## config.mk

```make
export PLATFORM = ihp-sg13g2
export DESIGN_NAME = key_sequence_lock_flat
export DESIGN_NICKNAME = d
export VERILOG_FILES = /design/src/rtl/key_sequence_lock_if.sv /design/src/rtl/key_sequence_lock.sv /design/src/flat_wrapper.sv
export SDC_FILE = /design/constraint.sdc
export NUM_CORES = 1
export LEC_CHECK = 0
export BUFFER_PORTS_ARGS = -buffer_cell sg13g2_buf_4
export CAP_MARGIN = 30
export CORE_ASPECT_RATIO = 0.7
export CORE_MARGIN = 17
export CORE_UTILIZATION = 32
export CTS_BUF_LIST = sg13g2_buf_8
export DETAILED_ROUTE_END_ITERATION = 10
export PLACE_DENSITY = 0.56
export SKIP_CTS_REPAIR_TIMING = 1
export SLEW_MARGIN = 20
export SYNTH_ARGS = -nofsm -noshare
export SYNTH_HDL_FRONTEND = slang
export SYNTH_SLANG_ARGS = --single-unit
```

## constraint.sdc

```tcl
create_clock -name CLOCK_50 -period 1.57 [get_ports CLOCK_50]
set_input_delay 0.314 -clock CLOCK_50 [delete_from_list [all_inputs] [get_ports CLOCK_50]]
set_output_delay 0.314 -clock CLOCK_50 [all_outputs]
set_load 0.005 [all_outputs]
```

## src/rtl/key_sequence_lock_if.sv

```systemverilog
// Pin bundle of the combination lock: raw buttons in, display and status out.
interface key_sequence_lock_if #(
    parameter int NUM_KEYS = 3
);
    logic [NUM_KEYS-1:0] KEY;
    logic [6:0]          HEX0;
    logic                UNLOCKED;
    logic                LOCKED_OUT;
    logic [3:0]          FAIL_COUNT;

    modport slave  (input KEY, output HEX0, UNLOCKED, LOCKED_OUT, FAIL_COUNT);
    modport master (output KEY, input HEX0, UNLOCKED, LOCKED_OUT, FAIL_COUNT);
endinterface

```

## src/rtl/key_sequence_lock.sv

```systemverilog
// Push-button combination lock: per-key sync + debounce, entry FSM with
// timeouts, failure counting and lockout, seven-segment status display.
module key_debounce #(
    parameter int DEBOUNCE_CYCLES = 500000
) (
    input  logic clk,
    input  logic rst_n,
    input  logic key_n,
    output logic press
);
    localparam int CW = $clog2(DEBOUNCE_CYCLES + 1);

    logic [1:0]    sync;
    logic          level;
    logic [CW-1:0] cnt;

    always_ff @(posedge clk) begin
        if (!rst_n) begin
            sync  <= 2'b11;
            level <= 1'b1;
            cnt   <= '0;
            press <= 1'b0;
        end else begin
            sync  <= {sync[0], key_n};
            press <= 1'b0;
            if (sync[1] != level) begin
                if (cnt == CW'(DEBOUNCE_CYCLES - 1)) begin
                    level <= sync[1];
                    cnt   <= '0;
                    // only a debounced fall (release -> press) is an event
                    press <= ~sync[1];
                end else begin
                    cnt <= cnt + 1'b1;
                end
            end else begin
                cnt <= '0;
            end
        end
    end
endmodule

module key_sequence_lock #(
    parameter int NUM_KEYS = 3,
    parameter int SEQ_LEN  = 4,
    localparam int IDXW    = (NUM_KEYS > 1) ? $clog2(NUM_KEYS) : 1,
    parameter logic [SEQ_LEN*IDXW-1:0] CODE = {2'd2, 2'd0, 2'd1, 2'd0},
    parameter int DEBOUNCE_CYCLES = 500000,
    parameter int TIMEOUT_CYCLES  = 250000000,
    parameter int OPEN_CYCLES     = 150000000,
    parameter int ERROR_CYCLES    = 50000000,
    parameter int LOCKOUT_CYCLES  = 500000000,
    parameter int MAX_FAILS       = 3
) (
    input  logic                CLOCK_50,
    input  logic                RESET_N,
    key_sequence_lock_if.slave  io
);
    localparam int SW = $clog2(SEQ_LEN + 1);
    localparam int TW = 32;

    typedef enum logic [2:0] {IDLE, ENTRY, OPEN, ERROR, LOCKOUT} state_t;

    logic [NUM_KEYS-1:0] press;
    state_t              state, state_n;
    logic [SW-1:0]       step, step_n;
    logic [3:0]          fail_cnt, fail_n;
    logic [TW-1:0]       timer, timer_n;
    logic [IDXW-1:0]     press_idx, exp_idx;
    logic                press_any, correct, expire;

    for (genvar k = 0; k < NUM_KEYS; k++) begin : g_key
        key_debounce #(.DEBOUNCE_CYCLES(DEBOUNCE_CYCLES)) u_deb (
            .clk   (CLOCK_50),
            .rst_n (RESET_N),
            .key_n (io.KEY[k]),
            .press (press[k])
        );
    end

    always_comb begin
        press_idx = '0;
        for (int i = 0; i < NUM_KEYS; i++)
            if (press[i]) press_idx = IDXW'(i);
        exp_idx = '0;
        for (int i = 0; i < SEQ_LEN; i++)
            if (step == SW'(i)) exp_idx = CODE[i*IDXW +: IDXW];
    end

    // several keys in one cycle is never a valid step
    assign press_any = |press;
    assign correct   = $onehot(press) && (press_idx == exp_idx);
    assign expire    = (timer == TW'(1));

    always_ff @(posedge CLOCK_50) begin
        if (!RESET_N) begin
            state    <= IDLE;
            step     <= '0;
            fail_cnt <= '0;
            timer    <= '0;
        end else begin
            state    <= state_n;
            step     <= step_n;
            fail_cnt <= fail_n;
            timer    <= timer_n;
        end
    end

    always_comb begin
        state_n = state;
        step_n  = step;
        fail_n  = fail_cnt;
        timer_n = (timer != '0) ? timer - 1'b1 : '0;
        case (state)
            IDLE, ENTRY: begin
                if (press_any) begin
                    if (!correct) begin
                        state_n = ERROR;
                        step_n  = '0;
                        timer_n = TW'(ERROR_CYCLES);
                        fail_n  = (fail_cnt == 4'(MAX_FAILS)) ? fail_cnt : fail_cnt + 1'b1;
                    end else if (int'(step) + 1 == SEQ_LEN) begin
                        state_n = OPEN;
                        step_n  = '0;
                        timer_n = TW'(OPEN_CYCLES);
                        fail_n  = '0;
                    end else begin
                        state_n = ENTRY;
                        step_n  = step + 1'b1;
                        timer_n = TW'(TIMEOUT_CYCLES);
                    end
                end else if (state == ENTRY && expire) begin
                    state_n = IDLE;
                    step_n  = '0;
                end
            end
            OPEN: begin
                if (press_any || expire) state_n = IDLE;
            end
            ERROR: begin
                if (fail_cnt == 4'(MAX_FAILS)) begin
                    state_n = LOCKOUT;
                    timer_n = TW'(LOCKOUT_CYCLES);
                end else if (expire) begin
                    state_n = IDLE;
                end
            end
            LOCKOUT: begin
                if (expire) begin
                    state_n = IDLE;
                    fail_n  = '0;
                end
            end
            default: begin
                state_n = IDLE;
                step_n  = '0;
                timer_n = '0;
            end
        endcase
    end

    function automatic logic [6:0] digit(input logic [3:0] d);
        case (d)
            4'd0:    digit = 7'b1000000;
            4'd1:    digit = 7'b1111001;
            4'd2:    digit = 7'b0100100;
            4'd3:    digit = 7'b0110000;
            4'd4:    digit = 7'b0011001;
            4'd5:    digit = 7'b0010010;
            4'd6:    digit = 7'b0000010;
            4'd7:    digit = 7'b1111000;
            4'd8:    digit = 7'b0000000;
            default: digit = 7'b0010000;
        endcase
    endfunction

    always_comb begin
        case (state)
            ENTRY:   io.HEX0 = digit(4'(step));
            OPEN:    io.HEX0 = 7'b1000001;
            ERROR:   io.HEX0 = 7'b0000110;
            LOCKOUT: io.HEX0 = 7'b1000111;
            default: io.HEX0 = 7'b0111111;
        endcase
    end

    assign io.UNLOCKED   = (state == OPEN);
    assign io.LOCKED_OUT = (state == LOCKOUT);
    assign io.FAIL_COUNT = fail_cnt;
endmodule

```

## src/flat_wrapper.sv

```systemverilog
// flat-port wrapper written by rule: the top's interface ports become plain ports
module key_sequence_lock_flat 
#(
    parameter int NUM_KEYS = 3,
    parameter int SEQ_LEN  = 4,
    localparam int IDXW    = (NUM_KEYS > 1) ? $clog2(NUM_KEYS) : 1,
    parameter logic [SEQ_LEN*IDXW-1:0] CODE = {2'd2, 2'd0, 2'd1, 2'd0},
    parameter int DEBOUNCE_CYCLES = 500000,
    parameter int TIMEOUT_CYCLES  = 250000000,
    parameter int OPEN_CYCLES     = 150000000,
    parameter int ERROR_CYCLES    = 50000000,
    parameter int LOCKOUT_CYCLES  = 500000000,
    parameter int MAX_FAILS       = 3
)
  (CLOCK_50, RESET_N, io_KEY, io_HEX0, io_UNLOCKED, io_LOCKED_OUT, io_FAIL_COUNT);
  key_sequence_lock_if #(.NUM_KEYS(NUM_KEYS)) io_i ();
  input  logic CLOCK_50;
  input  logic RESET_N;
  input wire logic [$bits(io_i.KEY)-1:0] io_KEY;
  output wire logic [$bits(io_i.HEX0)-1:0] io_HEX0;
  output wire logic [$bits(io_i.UNLOCKED)-1:0] io_UNLOCKED;
  output wire logic [$bits(io_i.LOCKED_OUT)-1:0] io_LOCKED_OUT;
  output wire logic [$bits(io_i.FAIL_COUNT)-1:0] io_FAIL_COUNT;
  assign io_i.KEY = io_KEY;
  assign io_HEX0 = io_i.HEX0;
  assign io_UNLOCKED = io_i.UNLOCKED;
  assign io_LOCKED_OUT = io_i.LOCKED_OUT;
  assign io_FAIL_COUNT = io_i.FAIL_COUNT;
  key_sequence_lock #(.NUM_KEYS(NUM_KEYS), .SEQ_LEN(SEQ_LEN), .CODE(CODE), .DEBOUNCE_CYCLES(DEBOUNCE_CYCLES), .TIMEOUT_CYCLES(TIMEOUT_CYCLES), .OPEN_CYCLES(OPEN_CYCLES), .ERROR_CYCLES(ERROR_CYCLES), .LOCKOUT_CYCLES(LOCKOUT_CYCLES), .MAX_FAILS(MAX_FAILS)) u_core (.CLOCK_50(CLOCK_50), .RESET_N(RESET_N), .io(io_i));
endmodule
```

==> metrics.md, run 1 <==
| Metric | Value |
|---|---|
| Slew HR | 86.8% |
| PortBufs | 17 |
| Hold Fails Final Rpt | 0 |
| Max Freq | 653 MHz |
| WL final | around 20 mm |
| Die ar. | 50500 µm² |
| Post-Synthesis Cells | 705 |
| Cell-internal power | 7.62 mW |
| Status | finished with violations |
| Number of diodes | 0 |
| Clk pin slew, worst setup/hold paths | 0.03 ns |
| Post-synthesis average cell area | 16.4 µm² |
| Hold_ws | 0.175 ns |
| Starting Density | 32.9% |
| Gate power share | 18.5% |
| Initial antenna violation count | 0 |
| CORE AREA | about 35000 µm² |
| CP Class | reg2reg |
| Cts bufs inserted | 49 |
| Psw | between 2 and 2.5 mW |
| Highest-delay cell along the critical path | nor4_2 |
| Nets | slightly above 900 |
| PD cells | 705 nW/µm² |
| Sequential-to-total area share from yosys stat | 49.9% |
| Pwr Total | 9.91 mW |
| Die Ht | 193 µm |
| Most common cell after layout, fill and taps aside | tiehi |
| Placed Instances | 857 |
| Slew Limit Fails | 0 |
| Synth Warn # | 1 |
| CTS tree | done |
| Sequential Power Share | 47.4% |
| Setup TNS Final | 0 ns |
| DRC | 0 |
| Area delta synth->final | 21.3% |
| Routed length per placed instance | roughly 21 µm |
| Vias in the first global route | 5424 |
| DRT Pass-1 Iters | 4 |
| Vias/cell | roughly 5.4 |
| Layout cell share with drive strength beyond 1 | between 10 and 15% |
| GRT Overall Usage | 5.33% |
| DRT antenna net count | 0 |
| Slew @ Worst Pin | 0.332 ns |
| GPL Wtd Cong | 0.451 |
| DR iter-0 viols | 205 |
| Non-Filler Instances | approximately 900 |
| Total of max-cap violations | 0 |
| Startpoint types | flop |
| Violated checks | fanout limit |
| Worst skew pair latency | 0.30 ns |
| Max-fanout violation count | 1 |
| Leakage Power | roughly 1400 nW |
| Clock Skew | roughly 0.0067 ns |
| # IOs | 18 |
| Worst vdd ir | between 10 and 15 mV |
| Sw Share | ~23% |
| Min Tclk post-route | 1.53 ns |
| Worst-path cell chain | nor4_2, nand4_1, buf_4, or4_1, a221oi_1, buf_2, nand3b_1, o21ai_1 |
| Crit Path Max Fanout | 3 |
| Clock power share | 34.1% |
| Root Driver | buf_8 |
| Std cell rows | 41 |
| Global-route wire length before repair | ~32 mm |
| Clock Path Buffers | 3 |
| Core Util, Final | 39.9% |
| Worst EP arrival | 1.70 ns |
| Worst setup EP type | flop |
| Commonest non-fill, non-tap cells in the layout | tiehi, dfrbpq_1, nor2_1 |
| Sink Count | around 120 |
| Pin count of the biggest net entering global routing | 17 |
| Yosys cell types | 34 |
| Worst EP required | between 1.5 and 2 ns |
| Vias post-DR | 4967 |
| Max incr delay on CP | 0.26 ns |
| Final HPWL DP | 14.7 mm |
| Worst Hold Class | in2reg |
| Width of the die | 261 µm |
| Congestion Overflow GR | 0 |
| Final Setup Violations | 0 |
| Mapped cell area | 11600 µm² |
| Synth Register Bits | 118 |
| Well Taps | 0 |
| H-tree depth | 5 |
| Final period util | 97.6% |
==> cells in the mapped netlist (all sizes together) <==
| master | count | share of area [%] |
|---|---|---|
| buf | 40 | 3.4 |
| and4 | 9 | 1.1 |
| nand2 | 57 | 3.6 |
| nor4 | 30 | 4.1 |
| nor3 | 17 | 1.4 |
| a21oi | 38 | 3.1 |
| nor2 | 113 | 7.1 |
| or3 | 5 | 0.55 |
| a22oi | 5 | 0.47 |
| tiehi | 1 | 0.063 |
| nand3 | 34 | 2.7 |
| xnor2 | 43 | 5.4 |
| or2 | 8 | 0.63 |
| and2 | 24 | 1.9 |
| nor2b | 11 | 0.86 |
| nand4 | 12 | 1.1 |
| a21o | 1 | 0.11 |
| a221oi | 8 | 1.0 |
| o21ai | 31 | 2.4 |
| inv | 33 | 1.6 |
| xor2 | 33 | 4.1 |
| nand2b | 17 | 1.3 |
| nand3b | 6 | 0.66 |
| and3 | 1 | 0.11 |
| or4 | 7 | 0.88 |
| dfrbpq | 118 | 50 |
| mux2 | 3 | 0.47 |
==> worst max-delay path, delay by kind of cell (launching register included) <==
kind | cells | cell delay [ns]
AND/OR/NAND/NOR | 4 | 0.73
buffers and inverters | 2 | 0.26
AO/OA/AOI/OAI | 2 | 0.22
flip-flops | 1 | 0.20
==> stage by stage <==
step	instance area [µm²]	setup WS (ns)
finish	14100	0.0382
global placement	12700	-0.0328
floorplan	12400	0.182
global route	14100	-0.0175
detailed placement	12700	-0.0632
CTS	14000	-0.0812
==> registers in the layout (all words and copies together) (netlist names), named ones only <==
name and cells:
u_core.state 3, u_core.io.FAIL_COUNT 4, u_core.timer 32, u_core.g_key.u_deb.cnt 57, u_core.g_key.u_deb.press 3, u_core.g_key.u_deb.level 3, u_core.step 3, u_core.g_key.u_deb.sync 6
==> path summary, 6_finish.rpt <==
kind	start	end	slack, ns	cells after the start
hold reg to reg	u_core.g_key[1].u_deb.sync[0]	u_core.g_key[1].u_deb.sync[1]	0.26	1
setup reg to reg	u_core.timer[21]	u_core.io.FAIL_COUNT[2]	0.04	8
setup / recovery	u_core.timer[21]	u_core.io.FAIL_COUNT[2]	0.04	8
hold / removal	io_KEY[1]	u_core.g_key[1].u_deb.sync[0]	0.17	2
==> layout make-up <==
cell class                      count  area, µm²
Fill cell                        2189      21100
Clock inverter                     10       54.4
Tie cell                          118        856
Timing Repair Buffer               83        775
Clock buffer                       49       1160
Sequential cell                   118       5780
Multi-Input combinational cell    513       5250
Inverter                           33        181
==> per-layer routing <==
metal   global-route usage [%]  up-vias  wire (µm)
Metal1                       -     2781          -
Metal2                    10.3     2151       8760
Metal4                       0        0         92
Metal3                    10.9       35      10800
Metal5                       0        -          0
==> kinds of logic (layout without fill, tap and decap cells) <==
group / after synthesis / after routing / share of synthesized area, %
simple gates: 351 / 351 / 28.1
buf+inv: 73 / 175 / 4.90
mux: 3 / 3 / 0.470
other cells: 1 / 118 / 0.0627
xor+xnor: 76 / 76 / 9.52
flops: 118 / 118 / 49.9
compound gates: 83 / 83 / 7.08
==> power groups by stage <==
stage,Sequential [mW],Combinational (mW),Clock [mW]
floorplan,4.68,1.30,0
global placement,4.73,1.66,0
detailed placement,4.73,1.68,0
CTS,4.70,1.69,3.44
global route,4.72,2.01,3.60
finish,4.70,1.83,3.38
Note: power is estimated with default switching activity, not from simulation.
==> run 2: changes to the inputs <==
--- a/config.mk
+++ b/config.mk
@@ -5,13 +5,13 @@
 export SDC_FILE = /design/constraint.sdc
 export NUM_CORES = 1
 export LEC_CHECK = 0
-export BUFFER_PORTS_ARGS = -buffer_cell sg13g2_buf_4
 export CAP_MARGIN = 30
 export CORE_ASPECT_RATIO = 0.7
 export CORE_MARGIN = 17
 export CORE_UTILIZATION = 32
 export CTS_BUF_LIST = sg13g2_buf_8
 export DETAILED_ROUTE_END_ITERATION = 10
+export DONT_BUFFER_PORTS = 1
 export PLACE_DENSITY = 0.56
 export SKIP_CTS_REPAIR_TIMING = 1
 export SLEW_MARGIN = 20
==> run 2 against run 1 <==
Effect of this change: the flow still finishes with violations (fanout limit); sequential power about the same; power is 0.75% lower; critical path type unchanged; combinational power is 3% lower; core utilization fell by 0.76 points.
==> metrics.md, run 2 (same netlist as run 1, synthesis figures left out) <==
| Metric | Value |
|---|---|
| Root Driver | buf_8 |
| Final WS setup | 0.103 ns (+0.0646 ns) |
| Most flops, register | u_core.g_key.u_deb.cnt |
| DRT Pass-1 Iters | 4 (unchanged) |
| Std cell rows | 41 (unchanged) |
| RSZ-0062 raised after global routing | false |
| Final Setup Violations | 0 (unchanged) |
| Pin count of the biggest net entering global routing | 25 (+8) |
| Setup TNS Final | 0 ns (unchanged) |
| Vias/cell | 5.47 (+1.8%) |
| CTS tree | done |
| Layout cell share with drive strength beyond 1 | 8.71% (-2.4 points) |
| Placed cell areas | 12500 µm² (-2.1%) |
| Number of diodes | 0 (unchanged) |
| PD cells | 713 nW/µm² (+1.2%) |
| DR iter-0 viols | 149 (-27%) |
| Starting Density | 32.9% (unchanged) |
| GRT Overall Usage | 5.29% (-0.036 points) |
| Slew Limit Fails | 0 (unchanged) |
| Non-Filler Instances | 907 (-1.8%) |
| GPL Wtd Cong | 0.454 (+0.73%) |
| Total of max-cap violations | 0 (unchanged) |
| Min Tclk post-route | 1.47 ns (-0.0646 ns) |
| Slew HR | 87.2% (+0.43 points) |
| Cell count of the worst reg-to-reg path | 8 (unchanged) |
| H-tree depth | 5 (unchanged) |
| Crit Path Max Fanout | 6 (+3) |
| Clk pin slew, worst setup/hold paths | 0.02 ns (about the same) |
| Clock Skew | 0.00753 ns (+0.000881 ns) |
| Initial antenna violation count | 0 (unchanged) |
| Status | finished with violations |
| Nets | 904 (-1.8%) |
| Routed length per placed instance | 21.2 µm (about the same) |
| Filler cell count | 2220 (+1.4%) |
| Max Freq | 682 MHz (+4.4%) |
| Final instance area | 13800 µm² (-1.9%) |
| CORE AREA | 35200 µm² (unchanged) |
| Clock Path Buffers | 3 (unchanged) |
| Sink Count | 118 (unchanged) |
| Worst vdd ir | 21.2 mV (+49%) |
| Final HPWL DP | 14.4 mm (-2.1%) |
| Final period util | 93.5% (-4.1 points) |
| PortBufs | 0 (-17) |
| Slew @ Worst Pin | 0.321 ns (-0.0107 ns) |
| Worst EP arrival | 1.64 ns (-0.06 ns) |
| DRT antenna net count | 0 (unchanged) |
| # IOs | 18 (unchanged) |
| Die Ht | 193 µm (unchanged) |
| Vias in the first global route | 5380 (-0.81%) |
| Violated checks | fanout limit |
| Max FFs per register | 57 (unchanged) |
| Cts bufs inserted | 49 (unchanged) |
| Commonest non-fill, non-tap cells in the layout | tiehi, dfrbpq_1, nor2_1 |
| Placed Instances | 839 (-2.1%) |
| Hold path cells | 1 (-1) |
| Worst EP required | 1.74 ns (about the same) |
| Die ar. | 50500 µm² (unchanged) |
| Well Taps | 0 (unchanged) |
| Startpoint types | flop |
| Worst skew pair latency | 0.30 ns (about the same) |
| Setup WS pre-CTS | 0.0351 ns (+0.0983 ns) |
| Max-fanout violation count | 1 (unchanged) |
| Vias post-DR | 4963 (-0.081%) |
| Global-route wire length before repair | 31.2 mm (-1.1%) |
| Hold Fails Final Rpt | 0 (unchanged) |
| Area delta synth->final | 19.0% |
| Width of the die | 261 µm (unchanged) |
| Biggest regs | u_core.g_key.u_deb.cnt: 57 flops, u_core.timer: 32 flops, u_core.g_key.u_deb.sync: 6 flops |
| Leakage Power | 1390 nW (+0.39%) |
| CP Class | reg2reg |
| Congestion Overflow GR | 0 (unchanged) |
| WL final | 19.3 mm (-1.8%) |
| Most common cell after layout, fill and taps aside | tiehi |
| Worst Hold Class | in2reg |
| Worst setup EP type | flop |
| DRC | 0 (unchanged) |
## run 2: cell count changes in the layout (fill, tap and decap cells not counted)
cell / previous run / this run
buf_4: 19 / 1
buf_1: 53 / 59
buf_2: 10 / 5
inv_1: 42 / 43
inv_2: 1 / 0
nand2_1: 56 / 57
nand2_2: 1 / 0
or3_1: 5 / 4
or3_2: 0 / 1
## run 2: report_power, final
| part | switching (mW) | internal [mW] |
|---|---|---|
| sequential | 0.192 | 4.51 |
| combinational | 0.993 | 0.782 |
| clock | 1.06 | 2.30 |
| total | 2.25 | 7.58 |
## run 2: through the flow
stage	power, mW	util, %	hold WS (ns)
floorplan	5.98	-	0.253
global placement	6.37	35.5	0.254
detailed placement	6.36	35.5	0.255
CTS	9.76	38.9	0.0769
global route	10.3	39.2	0.0654
finish	9.83	39.2	0.0921
## run 2: routing by layer
| layer | wire, µm | GRT usage (%) | up-vias | share of wire (%) |
|---|---|---|---|---|
| Metal1 | - | - | 2748 | - |
| Metal2 | 8450 | 10.5 | 2153 | 44 |
| Metal3 | 10600 | 10.6 | 58 | 55 |
| Metal4 | 226 | 0 | 4 | 1.2 |
| Metal5 | 10 | 0 | - | 0.052 |
## run 2: final cells by class
type / instances / area (µm²) / share of cell area [%]
Clock buffer: 49 / 1160 / 8.38
Clock inverter: 10 / 54.4 / 0.395
Inverter: 33 / 180 / 1.30
Multi-Input combinational cell: 513 / 5240 / 38.0
Sequential cell: 118 / 5780 / 42.0
Tie cell: 118 / 856 / 6.21
Timing Repair Buffer: 66 / 512 / 3.71
## run 2: path summary, 6_finish.rpt
check	slack, ns	to	start
setup / recovery	0.10	flop	u_core.timer[0]
hold / removal	0.09	u_core.g_key[0].u_deb.sync[0]	RESET_N
setup reg to reg	0.10	flop	u_core.timer[0]
hold reg to reg	0.26	u_core.g_key[1].u_deb.sync[1]	u_core.g_key[1].u_deb.sync[0]
## run 2: worst max-delay path, stage by stage (launching register included)
cell	delay (ns)
dfrbpq_1	0.19
buf_1	0.13
nor2b_1	0.17
nand2_1	0.12
or4_1	0.24
buf_2	0.13
a221oi_1	0.17
nand2b_1	0.12
a21oi_1	0.07
==> run 3: changes to the inputs <==
--- a/config.mk
+++ b/config.mk
@@ -5,6 +5,7 @@
 export SDC_FILE = /design/constraint.sdc
 export NUM_CORES = 1
 export LEC_CHECK = 0
+export ABC_AREA = 1
 export CAP_MARGIN = 30
 export CORE_ASPECT_RATIO = 0.7
 export CORE_MARGIN = 17
==> run 3 against run 2 <==
Effect of this change: the flow still finishes with violations (fanout limit); highest routed layer unchanged; combinational power increased by 10%; critical path type unchanged; synthesized cell count increased by 0.99%; power increased by 2.3%.
==> metrics.md, run 3 <==
| Metric | Value |
|---|---|
| Slew HR | 88.5% (+1.3 points) |
| Synth Register Bits | 118 (unchanged) |
| Synth Flop Type | dfrbpq_1 |
| Clock Skew | 0.00671 ns (-0.000822 ns) |
| Slew Limit Fails | 0 (unchanged) |
| Vias in the first global route | 5012 (-6.8%) |
| Die Ht | 187 µm (-3.2%) |
| Ranking of synthesized cells by area | dfrbpq_1, nor2_1, nand2_1, inv_1, nor3_1 |
| Clock Path Buffers | 3 (unchanged) |
| Core Util, Final | 42.1% (+2.9 points) |
| Mapped cell area | 10700 µm² (-7.7%) |
| FF-to-FF Start | u_core.timer[20] |
| CORE AREA | 32100 µm² (-8.7%) |
| Vias/cell | 5.06 (-7.5%) |
| Max FFs per register | 57 (unchanged) |
| Min Tclk post-route | 1.52 ns (+0.0481 ns) |
| Post-Synthesis Cells | 712 (+0.99%) |
| Crit path to | u_core.io.FAIL_COUNT[2] |
| PD cells | 744 nW/µm² (+4.3%) |
| Starting Density | 33.3% (+0.35 points) |
| Cell count of the worst reg-to-reg path | 10 (+2) |
| Final HPWL DP | 13.0 mm (-10%) |
| HP Start | RESET_N |
| Register area | 5790 µm² (+0.19%) |
| Yosys top cell area share | 54.1% (+4.2 points) |
| Die ar. | 47200 µm² (-6.6%) |
| Final Setup Violations | 0 (unchanged) |
| CTS tree | done |
| DRT antenna net count | 0 (unchanged) |
| WL final | 17.8 mm (-7.5%) |
| DRT Pass-1 Iters | 4 (unchanged) |
| Routed length per placed instance | 18.4 µm (-14%) |
| CP startpoint | u_core.timer[20] |
| Nets | 967 (+7.0%) |
| Most flops, register | u_core.g_key.u_deb.cnt |
| Std cell rows | 39 (-4.9%) |
| Worst EP required | 1.74 ns (about the same) |
| Violated checks | fanout limit |
| Setup WS pre-CTS | 0.0212 ns (-0.0138 ns) |
| H-tree depth | 5 (unchanged) |
| Post-synthesis average cell area | 15.0 µm² (-8.6%) |
| R2R Setup Slk | 0.05 ns (-0.05 ns) |
| Worst Hold Class | in2reg |
| Clk pin slew, worst setup/hold paths | 0.02 ns (about the same) |
| Crit Path Max Fanout | 4 (-2) |
| Commonest non-fill, non-tap cells in the layout | inv_1, tiehi, dfrbpq_1 |
| GRT Overall Usage | 5.11% (-0.18 points) |
| Cts bufs inserted | 49 (unchanged) |
| Worst setup EP type | flop |
| Congestion Overflow GR | 0 (unchanged) |
| Worst skew pair latency | 0.30 ns (about the same) |
| Yosys cell types | 29 (-15%) |
| Reg2reg end | u_core.io.FAIL_COUNT[2] |
| # IOs | 18 (unchanged) |
| Sink Count | 118 (unchanged) |
| Pin count of the biggest net entering global routing | 17 (-32%) |
| Status | finished with violations |
| Max Freq | 660 MHz (-3.2%) |
| Worst EP arrival | 1.69 ns (+0.05 ns) |
| Setup TNS Final | 0 ns (unchanged) |
| Well Taps | 0 (unchanged) |
| GPL Wtd Cong | 0.456 (+0.51%) |
| Number of diodes | 0 (unchanged) |
| DRC | 0 (unchanged) |
| Synth Warn # | 1 (unchanged) |
| Initial antenna violation count | 0 (unchanged) |
| Top post-synthesis cells by count | dfrbpq_1, nor2_1, inv_1 |
| Layout cell share with drive strength beyond 1 | 14.2% (+5.5 points) |
| Pwr Total | 10.1 mW (+2.3%) |
| Multi-input logic area | 4300 µm² (-18%) |
| RSZ-0062 raised after global routing | true |
| Filler cell count | 2025 (-8.8%) |
| Global-route wire length before repair | 28.3 mm (-9.2%) |
| Root Driver | buf_8 |
| PortBufs | 0 (unchanged) |
| DR iter-0 viols | 159 (+6.7%) |
| Width of the die | 252 µm (-3.4%) |
| Final period util | 96.5% (+3.1 points) |
| Final WS setup | 0.0547 ns (-0.0481 ns) |
| Sequential-to-total area share from yosys stat | 54.1% (+4.2 points) |
| Count leader, synth | dfrbpq_1 |
| Max-fanout violation count | 1 (unchanged) |
| Area leader, netlist | dfrbpq_1 |
| Biggest regs | u_core.g_key.u_deb.cnt: 57 flops, u_core.timer: 32 flops, u_core.g_key.u_deb.sync: 6 flops |
| Area delta synth->final | 26.6% |
| Leakage Power | 1220 nW (-13%) |
| Total of max-cap violations | 0 (unchanged) |
| CP Class | reg2reg |
| Hold Fails Final Rpt | 0 (unchanged) |
| Slew @ Worst Pin | 0.289 ns (-0.0321 ns) |
| Startpoint types | flop |
| Vias post-DR | 4911 (-1.0%) |
| Worst vdd ir | 19.1 mV (-10%) |
run 3: cell types whose count changed in the layout (fill, tap and decap cells not counted), sizes merged, moves of 27 or more:
cell	change
xor2	-29
xnor2	-34
inv	+80
buf	+27
nor3	+60
nand2	+41
run 3: how the worst min path moves through the flow:
| stage | endpoint | slack (ns) | cells past startpoint |
|---|---|---|---|
| floorplan | u_core.g_key[0].u_deb.sync[1] | 0.25 | 1 |
| global placement | u_core.g_key[2].u_deb.sync[1] | 0.25 | 1 |
| detailed placement | u_core.g_key[2].u_deb.sync[1] | 0.26 | 1 |
| CTS | u_core.g_key[1].u_deb.sync[0] | 0.09 | 1 |
| global route | u_core.g_key[1].u_deb.sync[0] | 0.08 | 1 |
| finish | u_core.g_key[1].u_deb.level | 0.09 | 1 |
run 3: where the power goes:
part / switching, mW / internal [mW]
registers: 0.163 / 4.59
clock network: 1.05 / 2.29
logic: 1.10 / 0.863
total: 2.31 / 7.75
run 3: cell families after synthesis:
group / synth area share (%)
flip-flops: 54.1
other: 0.0679
AO/OA/AOI/OAI: 6.50
AND/OR/NAND/NOR: 30.9
buffers and inverters: 6.69
XOR/XNOR: 1.77
run 3: critical path, stage by stage (launching register included):
cell,delay (ns)
dfrbpq_1,0.19
nor2_1,0.10
nand3_1,0.15
nor2_2,0.10
nor2b_2,0.13
nand2_1,0.09
nand2_1,0.06
nand3_1,0.17
buf_2,0.14
o21ai_1,0.19
nor2_1,0.08
run 3: routing by layer:
metal | wire [µm] | track usage [%]
Metal5 | 7 | 0
Metal4 | 162 | 0
Metal3 | 9200 | 9.81
Metal2 | 8450 | 10.7
run 3: metrics by stage:
step | cell area (µm²) | hold WS [ns] | cells
after global routing | 13500 | 0.0843 | 970
after global placement | 11900 | 0.254 | 880
final | 13500 | 0.0914 | 970
after floorplan | 11500 | 0.253 | 829
after detailed placement | 11900 | 0.258 | 880
after CTS | 13100 | 0.0894 | 939
run 3: final cells by class:
cell class / count / share of cell area [%]
clock buffer: 49 / 8.54
clock inverter: 10 / 0.402
inverter: 113 / 4.64
multi-input combinational: 469 / 31.8
sequential: 118 / 42.8
tie: 118 / 6.33
timing repair buffer: 93 / 5.46
